File: src/rtl/chunk_row_looper_if.sv
// Descriptor and row handshake bundle for chunk_row_looper.
// The design side uses the slave modport; the descriptor source/row sink uses master.
interface chunk_row_looper_if #(
  parameter int GBW  = 32,
  parameter int DIM  = 4,
  parameter int V_BW = 3
);
  logic                     i_mofs_rdy;
  logic                     o_mofs_ack;
  logic [GBW*(DIM-1)-1:0]   i_mofs;
  logic [GBW*(DIM-1)-1:0]   i_mstride;
  logic [GBW*(DIM-1)-1:0]   i_mlast;
  logic [GBW*(DIM-1)-1:0]   i_mbound;
  logic [2*(DIM-1)-1:0]     i_mmode;
  logic [V_BW*DIM-1:0]      i_mpad;
  logic [GBW-1:0]           i_maddr;
  logic                     o_row_rdy;
  logic                     i_row_ack;
  logic [GBW-1:0]           o_row_linear;
  logic [V_BW-1:0]          o_row_pad;
  logic                     o_row_islast;
  logic                     o_row_oob;

  modport master (
    output i_mofs_rdy, i_mofs, i_mstride, i_mlast, i_mbound, i_mmode, i_mpad, i_maddr, i_row_ack,
    input  o_mofs_ack, o_row_rdy, o_row_linear, o_row_pad, o_row_islast, o_row_oob
  );

  modport slave (
    input  i_mofs_rdy, i_mofs, i_mstride, i_mlast, i_mbound, i_mmode, i_mpad, i_maddr, i_row_ack,
    output o_mofs_ack, o_row_rdy, o_row_linear, o_row_pad, o_row_islast, o_row_oob
  );
endinterface

File: src/rtl/chunk_row_looper.sv
// Row-start generator: latches one chunk descriptor, walks the outer-row counter and
// emits one registered row (address, pad, last, oob) per cycle with boundary handling.
module chunk_row_looper #(
  parameter int GBW  = 32,
  parameter int DIM  = 4,
  parameter int V_BW = 3
) (
  input  logic              i_clk,
  input  logic              i_rst,
  chunk_row_looper_if.slave bus
);
  localparam int ND = DIM - 1;
  localparam int IW = $clog2(DIM);

  typedef enum logic [0:0] {
    ST_IDLE = 1'b0,
    ST_RUN  = 1'b1
  } state_t;

  state_t                 r_state;
  logic signed [GBW-1:0]  r_mofs    [ND];
  logic signed [GBW-1:0]  r_mstride [ND];
  logic signed [GBW-1:0]  r_mlast   [ND];
  logic signed [GBW-1:0]  r_mbound  [ND];
  logic [1:0]             r_mmode   [ND];
  logic [V_BW-1:0]        r_mpad    [DIM];
  logic [GBW-1:0]         r_maddr;
  logic signed [GBW-1:0]  r_cur     [ND];

  logic                   r_row_rdy;
  logic [GBW-1:0]         r_row_linear;
  logic [V_BW-1:0]        r_row_pad;
  logic                   r_row_islast;
  logic                   r_row_oob;

  logic [ND-1:0]          w_at_last;
  logic                   w_all_last;
  logic [IW-1:0]          w_inc_dim;
  logic [IW-1:0]          w_pad_idx;
  logic signed [GBW-1:0]  w_cur_nxt [ND];
  logic [GBW:0]           w_map     [ND];
  logic [GBW-1:0]         w_sum;
  logic                   w_oob;
  logic [V_BW-1:0]        w_pad;
  logic                   w_load;

  // Map one dim position into range; returns {out_of_range_in_zero_mode, mapped}.
  function automatic logic [GBW:0] map_dim(
    input logic signed [GBW-1:0] u,
    input logic signed [GBW-1:0] bound,
    input logic signed [GBW-1:0] stride,
    input logic [1:0]            mode
  );
    logic signed [GBW-1:0] m;
    logic                  below;
    logic                  above;
    logic                  oob;
    below = u[GBW-1];
    above = (u > bound);
    oob   = 1'b0;
    if (below) begin
      m = '0;
    end else if (above) begin
      m = bound;
    end else begin
      m = u;
    end
    case (mode)
      2'd1: begin
        if (below) begin
          m = u + bound + stride;
        end else if (above) begin
          m = u - bound - stride;
        end else begin
          m = u;
        end
      end
      2'd2:    oob = below | above;
      default: oob = 1'b0;
    endcase
    return {oob, m};
  endfunction

  // Counter advance, row address, pad selection and oob for the current position.
  always_comb begin
    w_all_last = 1'b1;
    w_inc_dim  = '0;
    w_sum      = r_maddr;
    w_oob      = 1'b0;
    for (int i = 0; i < ND; i++) begin
      w_at_last[i] = (r_cur[i] == r_mlast[i]);
      w_all_last   = w_all_last & w_at_last[i];
      // Ascending scan: the innermost unfinished dim wins.
      w_inc_dim    = w_at_last[i] ? w_inc_dim : i[IW-1:0];
      w_map[i]     = map_dim(r_cur[i] + r_mofs[i], r_mbound[i], r_mstride[i], r_mmode[i]);
      w_sum        = w_sum + w_map[i][GBW-1:0];
      w_oob        = w_oob | w_map[i][GBW];
    end
    for (int i = 0; i < ND; i++) begin
      if (w_all_last || (i < int'(w_inc_dim))) begin
        w_cur_nxt[i] = r_cur[i];
      end else if (i == int'(w_inc_dim)) begin
        w_cur_nxt[i] = r_cur[i] + r_mstride[i];
      end else begin
        w_cur_nxt[i] = '0;
      end
    end
    w_pad_idx = w_inc_dim + IW'(1'b1);
    if (w_all_last) begin
      w_pad = r_mpad[0];
    end else begin
      w_pad = r_mpad[w_pad_idx];
    end
  end

  assign w_load = (r_state == ST_RUN) && (!r_row_rdy || bus.i_row_ack);

  // Control FSM, descriptor latch, row counter and the output row register.
  always_ff @(posedge i_clk or negedge i_rst) begin
    if (!i_rst) begin
      r_state      <= ST_IDLE;
      r_maddr      <= '0;
      r_row_rdy    <= 1'b0;
      r_row_linear <= '0;
      r_row_pad    <= '0;
      r_row_islast <= 1'b0;
      r_row_oob    <= 1'b0;
      for (int i = 0; i < ND; i++) begin
        r_mofs[i]    <= '0;
        r_mstride[i] <= '0;
        r_mlast[i]   <= '0;
        r_mbound[i]  <= '0;
        r_mmode[i]   <= 2'd0;
        r_cur[i]     <= '0;
      end
      for (int k = 0; k < DIM; k++) begin
        r_mpad[k] <= '0;
      end
    end else begin
      case (r_state)
        ST_IDLE: begin
          if (bus.i_mofs_rdy) begin
            for (int i = 0; i < ND; i++) begin
              r_mofs[i]    <= bus.i_mofs[i*GBW +: GBW];
              r_mstride[i] <= bus.i_mstride[i*GBW +: GBW];
              r_mlast[i]   <= bus.i_mlast[i*GBW +: GBW];
              r_mbound[i]  <= bus.i_mbound[i*GBW +: GBW];
              r_mmode[i]   <= bus.i_mmode[i*2 +: 2];
              r_cur[i]     <= '0;
            end
            for (int k = 0; k < DIM; k++) begin
              r_mpad[k] <= bus.i_mpad[k*V_BW +: V_BW];
            end
            r_maddr <= bus.i_maddr;
            r_state <= ST_RUN;
          end else begin
            r_state <= ST_IDLE;
          end
        end
        ST_RUN: begin
          if (w_load) begin
            for (int i = 0; i < ND; i++) begin
              r_cur[i] <= w_cur_nxt[i];
            end
            r_state <= w_all_last ? ST_IDLE : ST_RUN;
          end else begin
            r_state <= ST_RUN;
          end
        end
        default: r_state <= ST_IDLE;
      endcase

      // A pending row survives into IDLE until the sink takes it.
      if (w_load) begin
        r_row_rdy    <= 1'b1;
        r_row_linear <= w_sum;
        r_row_pad    <= w_pad;
        r_row_islast <= w_all_last;
        r_row_oob    <= w_oob;
      end else if (bus.i_row_ack) begin
        r_row_rdy    <= 1'b0;
      end else begin
        r_row_rdy    <= r_row_rdy;
      end
    end
  end

  assign bus.o_mofs_ack   = (r_state == ST_IDLE);
  assign bus.o_row_rdy    = r_row_rdy;
  assign bus.o_row_linear = r_row_linear;
  assign bus.o_row_pad    = r_row_pad;
  assign bus.o_row_islast = r_row_islast;
  assign bus.o_row_oob    = r_row_oob;
endmodule

File: src/flat_wrapper.sv
// flat-port wrapper written by rule: the top's interface ports become plain ports
module chunk_row_looper_flat 
#(
  parameter int GBW  = 32,
  parameter int DIM  = 4,
  parameter int V_BW = 3
)
  (i_clk, i_rst, bus_i_mofs_rdy, bus_i_mofs, bus_i_mstride, bus_i_mlast, bus_i_mbound, bus_i_mmode, bus_i_mpad, bus_i_maddr, bus_i_row_ack, bus_o_mofs_ack, bus_o_row_rdy, bus_o_row_linear, bus_o_row_pad, bus_o_row_islast, bus_o_row_oob);
  chunk_row_looper_if #(.GBW(GBW), .DIM(DIM), .V_BW(V_BW)) bus_i ();
  input  logic i_clk;
  input  logic i_rst;
  input wire logic [$bits(bus_i.i_mofs_rdy)-1:0] bus_i_mofs_rdy;
  input wire logic [$bits(bus_i.i_mofs)-1:0] bus_i_mofs;
  input wire logic [$bits(bus_i.i_mstride)-1:0] bus_i_mstride;
  input wire logic [$bits(bus_i.i_mlast)-1:0] bus_i_mlast;
  input wire logic [$bits(bus_i.i_mbound)-1:0] bus_i_mbound;
  input wire logic [$bits(bus_i.i_mmode)-1:0] bus_i_mmode;
  input wire logic [$bits(bus_i.i_mpad)-1:0] bus_i_mpad;
  input wire logic [$bits(bus_i.i_maddr)-1:0] bus_i_maddr;
  input wire logic [$bits(bus_i.i_row_ack)-1:0] bus_i_row_ack;
  output wire logic [$bits(bus_i.o_mofs_ack)-1:0] bus_o_mofs_ack;
  output wire logic [$bits(bus_i.o_row_rdy)-1:0] bus_o_row_rdy;
  output wire logic [$bits(bus_i.o_row_linear)-1:0] bus_o_row_linear;
  output wire logic [$bits(bus_i.o_row_pad)-1:0] bus_o_row_pad;
  output wire logic [$bits(bus_i.o_row_islast)-1:0] bus_o_row_islast;
  output wire logic [$bits(bus_i.o_row_oob)-1:0] bus_o_row_oob;
  assign bus_i.i_mofs_rdy = bus_i_mofs_rdy;
  assign bus_i.i_mofs = bus_i_mofs;
  assign bus_i.i_mstride = bus_i_mstride;
  assign bus_i.i_mlast = bus_i_mlast;
  assign bus_i.i_mbound = bus_i_mbound;
  assign bus_i.i_mmode = bus_i_mmode;
  assign bus_i.i_mpad = bus_i_mpad;
  assign bus_i.i_maddr = bus_i_maddr;
  assign bus_i.i_row_ack = bus_i_row_ack;
  assign bus_o_mofs_ack = bus_i.o_mofs_ack;
  assign bus_o_row_rdy = bus_i.o_row_rdy;
  assign bus_o_row_linear = bus_i.o_row_linear;
  assign bus_o_row_pad = bus_i.o_row_pad;
  assign bus_o_row_islast = bus_i.o_row_islast;
  assign bus_o_row_oob = bus_i.o_row_oob;
  chunk_row_looper #(.GBW(GBW), .DIM(DIM), .V_BW(V_BW)) u_core (.i_clk(i_clk), .i_rst(i_rst), .bus(bus_i));
endmodule
File: config.mk
export PLATFORM = ihp-sg13g2
export DESIGN_NAME = chunk_row_looper_flat
export DESIGN_NICKNAME = d
export VERILOG_FILES = /design/src/rtl/chunk_row_looper_if.sv /design/src/rtl/chunk_row_looper.sv /design/src/flat_wrapper.sv
export SDC_FILE = /design/constraint.sdc
export NUM_CORES = 2
export LEC_CHECK = 0
export ABC_CLOCK_PERIOD_IN_PS = 6250
export BUFFER_PORTS_ARGS = -buffer_cell sg13g2_buf_2
export CAP_MARGIN = 0
export CORE_ASPECT_RATIO = 1.25
export CORE_MARGIN = 22
export CORE_UTILIZATION = 52
export CTS_CLUSTER_SIZE = 6
export DETAILED_ROUTE_END_ITERATION = 7
export HOLD_SLACK_MARGIN = 0.15
export PLACE_DENSITY_LB_ADDON = 0.1
export SLEW_MARGIN = 25
export SYNTH_ARGS = -nofsm -noshare
export SYNTH_HDL_FRONTEND = slang
export SYNTH_SLANG_ARGS = --single-unit
File: constraint.sdc
create_clock -name i_clk -period 6.25 [get_ports i_clk]
set_input_delay 1.25 -clock i_clk [delete_from_list [all_inputs] [get_ports i_clk]]
set_output_delay 1.25 -clock i_clk [all_outputs]
set_load 0.01 [all_outputs]
# Word-level counts from Yosys, hierarchy flattened
# Cells that the tools add are included.
[classes]
n_addsub = 22
magnitude_cmp = 7
eq_ne = 16
muxes = 39
bitwise_logic = 9
n_reduce_logical = 12
[op_table]
columns = ["operator", "count"]
rows = [
  ["$mux 32", 21],
  ["$add 32x32->32", 15],
  ["$mux 96", 2],
  ["$pmux 96 s2", 1],
  ["$sub 32x32->32", 6],
  ["$eq 32x32->1", 3],
  ["$gt 32x32->1", 3],
  ["$ne 2x2->1 const B", 5],
  ["$mux 1", 9],
  ["$mux 3", 3],
  ["$reduce_and 3->1", 3],
  ["$bmux 3 s2", 1],
  ["$eq 2x1->1 const B", 3],
  ["$eq 2x2->1 const B", 3],
  ["$or 1x1->1", 5],
  ["$eq 2x2->1 const A", 2],
  ["$logic_or 1x1->1", 4],
  ["$lt 1x2->1 const A", 2],
  ["$ge 3x3->1 const B", 1],
  ["$not 2->3", 1],
  ["$add 2x1->2 const B", 1],
  ["$and 1x1->1", 2],
  ["$logic_not 2->1", 1],
  ["$lt 2x2->1 const A", 1],
  ["other kinds (7)", 7],
]
[totals]
register_bits = 569
in_bits = 438
output_inout_bits = 39
elab_cells = 134

# Depth between registers and ports, before layout
[depth]
depth_word = 9
ltp_mapped = 58
depth_no_buf = 38

# Worst setup path after synthesis
# Ideal clock, no wire load.
[synth_path]
path_kind = "reg-to-reg"
from = "reg u_core.r_mofs[33] in the netlist's numbering"
to = "reg u_core.r_row_linear[31], in the netlist u_core.bus.o_row_linear[31]"
setup_ns = 0.128
arrival_time_ns = 5.812
t_required_ns = 6.122
path_slack_ns = 0.310
stages_incl_launch_ff = 58
path_buffers = 19
period_less_slack_ns = 5.940
path_cell_list = "dfrbpq_1 -> buf_16 -> a22oi_1 -> buf_4 -> or3_1 -> buf_4 -> a221oi_1 -> buf_8 -> o21ai_1 -> buf_2 -> buf_8 -> xor2_1 -> buf_4 -> xnor2_1 -> buf_8 -> a21o_1 -> nand4_1 -> buf_2 -> (+22 left out) -> o21ai_1 -> a221oi_1 -> buf_4 -> nor2_1 -> mux2_1 -> nor4_1 -> xnor2_1 -> nand2_1 -> nand3_1 -> a22oi_1 -> xnor2_1 -> xnor2_1 -> xnor2_1 -> nor2b_1 -> o21ai_1 -> nand4_1 -> xnor2_1 -> o21ai_1"
[synth_via]
elab_chain_cells = 8
word_cells_on_any_way = 13
classes_between = "add/sub: 7; order compare: 1; mux: 5"
[synth_lines]
columns = ["item", "line", "text"]
rows = [
  ["from (decl)", "chunk_row_looper.sv:21", "logic signed [GBW-1:0] r_mofs [ND];"],
  ["from (signal, indexed assignment)", "chunk_row_looper.sv:144", "r_mofs[i] <= bus.i_mofs[i*GBW +: GBW];"],
  ["$add 32x32->32 *", "chunk_row_looper.sv:95", "w_map[i] = map_dim(r_cur[i] + r_mofs[i], r_mbound[i], r_mstride[i], r_mmode[i]);"],
  ["$sub 32x32->32 (2 in series)", "chunk_row_looper.sv:73", "m = u - bound - stride;"],
  ["$mux 32", "chunk_row_looper.sv:72", "end else if (above) begin"],
  ["$mux 32", "chunk_row_looper.sv:70", "if (below) begin"],
  ["$mux 32 *", "chunk_row_looper.sv:68", "case (mode)"],
  ["$add 32x32->32 * (2 in series)", "chunk_row_looper.sv:96", "w_sum = w_sum + w_map[i][GBW-1:0];"],
  ["to (signal assigned)", "chunk_row_looper.sv:176", "r_row_linear <= w_sum;"],
  ["to (decl)", "chunk_row_looper.sv:31", "logic [GBW-1:0] r_row_linear;"],
]
# Every way passes the cells marked *; elsewhere a longest branch is shown, timed or not.
# A chain may end at the register's enable or synchronous reset.

# Worst setup path after layout
[layout_path]
from = "reg u_core.r_cur[39] in the netlist's numbering"
to = "reg u_core.r_row_linear[12], in the netlist u_core.bus.o_row_linear[12]"
[layout_via]
elab_chain_cells = 8
word_cells_on_any_way = 13
classes_between = "add/sub: 7; order compare: 1; mux: 5"
[layout_lines]
columns = ["item", "line", "text"]
rows = [
  ["from (decl)", "chunk_row_looper.sv:28", "logic signed [GBW-1:0] r_cur [ND];"],
  ["from (signal, indexed assignment)", "chunk_row_looper.sv:163", "r_cur[i] <= w_cur_nxt[i];"],
  ["$add 32x32->32 *", "chunk_row_looper.sv:95", ""],
  ["$sub 32x32->32 (2 in series)", "chunk_row_looper.sv:73", ""],
  ["$mux 32", "chunk_row_looper.sv:72", ""],
  ["$mux 32", "chunk_row_looper.sv:70", ""],
  ["$mux 32 *", "chunk_row_looper.sv:68", ""],
  ["$add 32x32->32 * (2 in series)", "chunk_row_looper.sv:96", ""],
]
# Marks and branches as above.

==> metrics.md <==
| Metric | Value |
|---|---|
| Status | `complete, but fails checks` |
| Failing checks | `fanout limit, setup timing` |
| RR Endpoint | `u_core.bus.o_row_linear[12]` |
| Mux contribution to synthesized area | `5.380%` |
| Critical path's most frequent cell | `buf_1` |
| Reg2Reg Setup Slack | `-0.42 ns` |
| Headroom to the max-slew limit | `70.41%` |
| Crit-path max cell delay | `0.21 ns` |
| Hold_sp | `u_core.bus.o_row_linear[22]` |
| First-pass DRT Iterations | `5` |
| Share of cells above drive strength 1 | `8.668%` |
| Wire per inst | `31.31 microns` |
| Critical R2R Launch | `u_core.r_cur[39]` |
| Nets | `11960` |
| Remaining global-route overflow | `0` |
| Global-route wire length before repair | `526800 microns` |
| Worst r2r path cells | `60` |
| Synth top cells by count | `o21ai_1, nand2_1, buf_1, nor2_1, a21oi_1` |
| Post-Syn Instances | `10690` |
| Top cell type's share of synthesized area | `21.69%` |
| Die X-Extent | `488.7 microns` |
| CTS Sinks | `569` |
| Initial antenna violation count | `0` |
| Cts bufs inserted | `112` |
| Initial Util | `52.39%` |
| Cell variety after synth | `39` |
| Post-synthesis xor/xnor area fraction | `11.00%` |
| CTS Root Cell | `buf_16` |
| Slew @ Worst Pin | `0.7420 ns` |
| Synth warnings | `1` |
| Mapped Area | `128500 sq um` |
| Tap Cells | `0` |
| Die ar. | `293100 sq um` |
| Setup WS post-layout | `-0.4179 ns` |
| Compound-Gate Fraction of Synth Area | `21.52%` |
| Sequential area share after synthesis | `21.69%` |
| H-tree levels | `4` |
| Fin. Hold Viols | `0` |
| Largest family of logic cells by synthesized area | `simple AND/OR/NAND/NOR gates` |
| I/O pin count | `477` |
| Critical Path AT | `6.89 ns` |
| Buffers on Ports | `476` |
| Via density | `6.761` |
| Hold Path Depth | `2` |
| Worst slack, placed | `-0.5315 ns` |
| Hold Path End | `u_core.bus.o_row_linear[22]` |
| Vias in the first global route | `73250` |
| Max FO, Critical Path | `6` |
| Clk_skew | `0.01910 ns` |
| Critical path class | `reg -> reg` |
| Cell area power density | `180.5 nW/um^2` |
| Max VDD drop | `14.53 mV` |
| Max-fanout violation count | `1` |
| Simple-Gate Fraction of Synth Area | `27.81%` |
| Metal3 wire len | `164400 microns` |
| CP endpoint kind | `register` |
| Routability cong. | `0.5595` |
| Dpl hpwl | `300900 microns` |
| Period utilisation layout | `106.7%` |
| RSZ-0062 raised after global routing | `yes` |
| Area leader, netlist | `dfrbpq_1` |
| Clock slew at reported path FFs | `0.02 ns` |
| Routed Antenna Nets | `0` |
| Die height | `599.8 microns` |
| Syn_area_per_cell | `12.03 sq um` |
| Number of remaining DRC errors | `0` |
| Vias after detailed routing | `77920` |
| Pleak | `7281 nW` |
| Min Tclk post-route | `6.668 ns` |
| Wire length on Metal2 | `168600 microns` |
| Number of diodes | `0` |
| CTS tree | `built` |
| WL Metal4 | `26990 microns` |
| Final wirelength | `360900 microns` |
| Total global-route track usage | `15.27%` |
| Ys flop type | `dfrbpq_1` |
| Cell with the most instances after synthesis | `o21ai_1` |
| Buffer and inverter count on the worst path | `28` |
| Net Count, Synth | `11120` |
| Clock Path Buffers | `3` |
| Crit path max-delay family | `compound AO/OA/AOI/OAI gates` |
| Worst hold-check path type | `reg -> reg` |
| Maxcap violations | `0` |
| #FFs+latches synth | `569` |
| Worst-skew pair later-pin latency | `0.38 ns` |
| Setup-failing EPs final | `6` |
| CP Launch Type | `register` |
| Largest net degree at the start of global routing | `17` |
| P&R area growth vs syn | `8.229%` |
| Tot Pwr | `0.02510 W` |
| DR iter-0 viols | `5810` |
| Top post-synthesis cells by area | `dfrbpq_1, o21ai_1, xnor2_1` |
| Worst path required time | `6.47 ns` |
| Core Rows | `146` |
| Pins Over Slew Limit | `0` |
| Slowest CP cell | `a221oi_1` |
| Fmax | `150.0 MHz` |
| CORE AREA | `245300 sq um` |
## layout make-up
class                           count  area (sq um)
Clock inverter                      1         5.443
Clock buffer                      113          5126
Timing Repair Buffer             2349         19080
Multi-Input combinational cell   8130         85000
Sequential cell                   569         27910
Fill cell                       14360        106200
Inverter                          363          1981
## registers in the layout, indices dropped and copies added (netlist names), 3 cells and up
name,count
u_core.bus.o_row_linear,32
u_core.bus.o_row_pad,3
u_core.r_cur,96
u_core.r_maddr,32
u_core.r_mbound,96
u_core.r_mlast,96
u_core.r_mmode,6
u_core.r_mofs,96
u_core.r_mpad,12
u_core.r_mstride,96
## kinds of logic (layout without fill, tap and decap cells)
family | after synthesis | after routing
xor gates and xnor gates | 974 | 974
AOI/OAI and AO/OA | 2701 | 2701
muxes | 381 | 381
DFF | 569 | 569
and+or+nand+nor | 4074 | 4074
buffers and inverters | 1986 | 2826
## worst reg2reg max path, delay by kind of cell, from the launching register on
family / cells / stage delay [ns]
buffers and inverters: 28 / 2.44
AO/OA/AOI/OAI: 20 / 2.50
XOR/XNOR: 5 / 0.60
AND/OR/NAND/NOR: 7 / 0.77
flip-flops: 1 / 0.19
## repair_timing
action / 4_1_cts / 5_1_grt
pin swaps: 133 / 122
setup buffers: 226 / 104
setup endpoints to repair: 7 / 22
hold buffers: 0 / 0
gates resized for setup: 109 / 62
## per-stage QoR
stage / setup TNS [ns] / std cells / utilization [%] / hold slack, ns / cell area, sq um
after floorplan: 0 / 10690 / - / 0.2872 / 128500
after global placement: -1.862 / 11110 / 53.34 / 0.2766 / 130900
after detailed placement: -2.174 / 11110 / 53.34 / 0.2802 / 130900
after CTS: -0.04293 / 11450 / 56.35 / 0.2867 / 138200
after global routing: -4.732 / 11530 / 56.71 / 0.3002 / 139100
final: -1.703 / 11530 / 56.71 / 0.2835 / 139100
## worst max path at each step
stage,start,cells past startpoint,to
detailed placement,u_core.r_cur[39],47,u_core.bus.o_row_linear[31]
global route,u_core.r_cur[39],60,u_core.bus.o_row_linear[12]
global placement,u_core.r_cur[39],49,u_core.bus.o_row_linear[31]
finish,u_core.r_cur[39],60,u_core.bus.o_row_linear[12]
CTS,u_core.r_cur[33],47,u_core.bus.o_row_linear[30]
floorplan,u_core.r_mofs[33],57,u_core.bus.o_row_linear[31]
## routing by layer
metal	vias to the layer above	global-route usage [%]	part of all wire [%]
Metal2	36000	35.53	47
Metal5	-	0.03356	0.23
Metal3	3532	25.29	46
Metal1	38300	-	-
Metal4	92	1.217	7.5
## where the power goes
part           internal [W]  switching (W)  total (W)
Clock               0.00262        0.00132    0.00395
Sequential          0.00539       0.000330    0.00572
Combinational       0.00640        0.00903     0.0154
## cells in the final DEF (no fill, tap or decap), drive strengths merged, types with 364 or more instances in the layout
cell / instances
buf: 2462
o21ai: 1131
nand2: 1126
nor2: 822
a21oi: 745
xnor2: 689
dfrbpq: 569
nand3: 395
mux2: 381
inv: 364
Power figures use the tool's default switching activity.
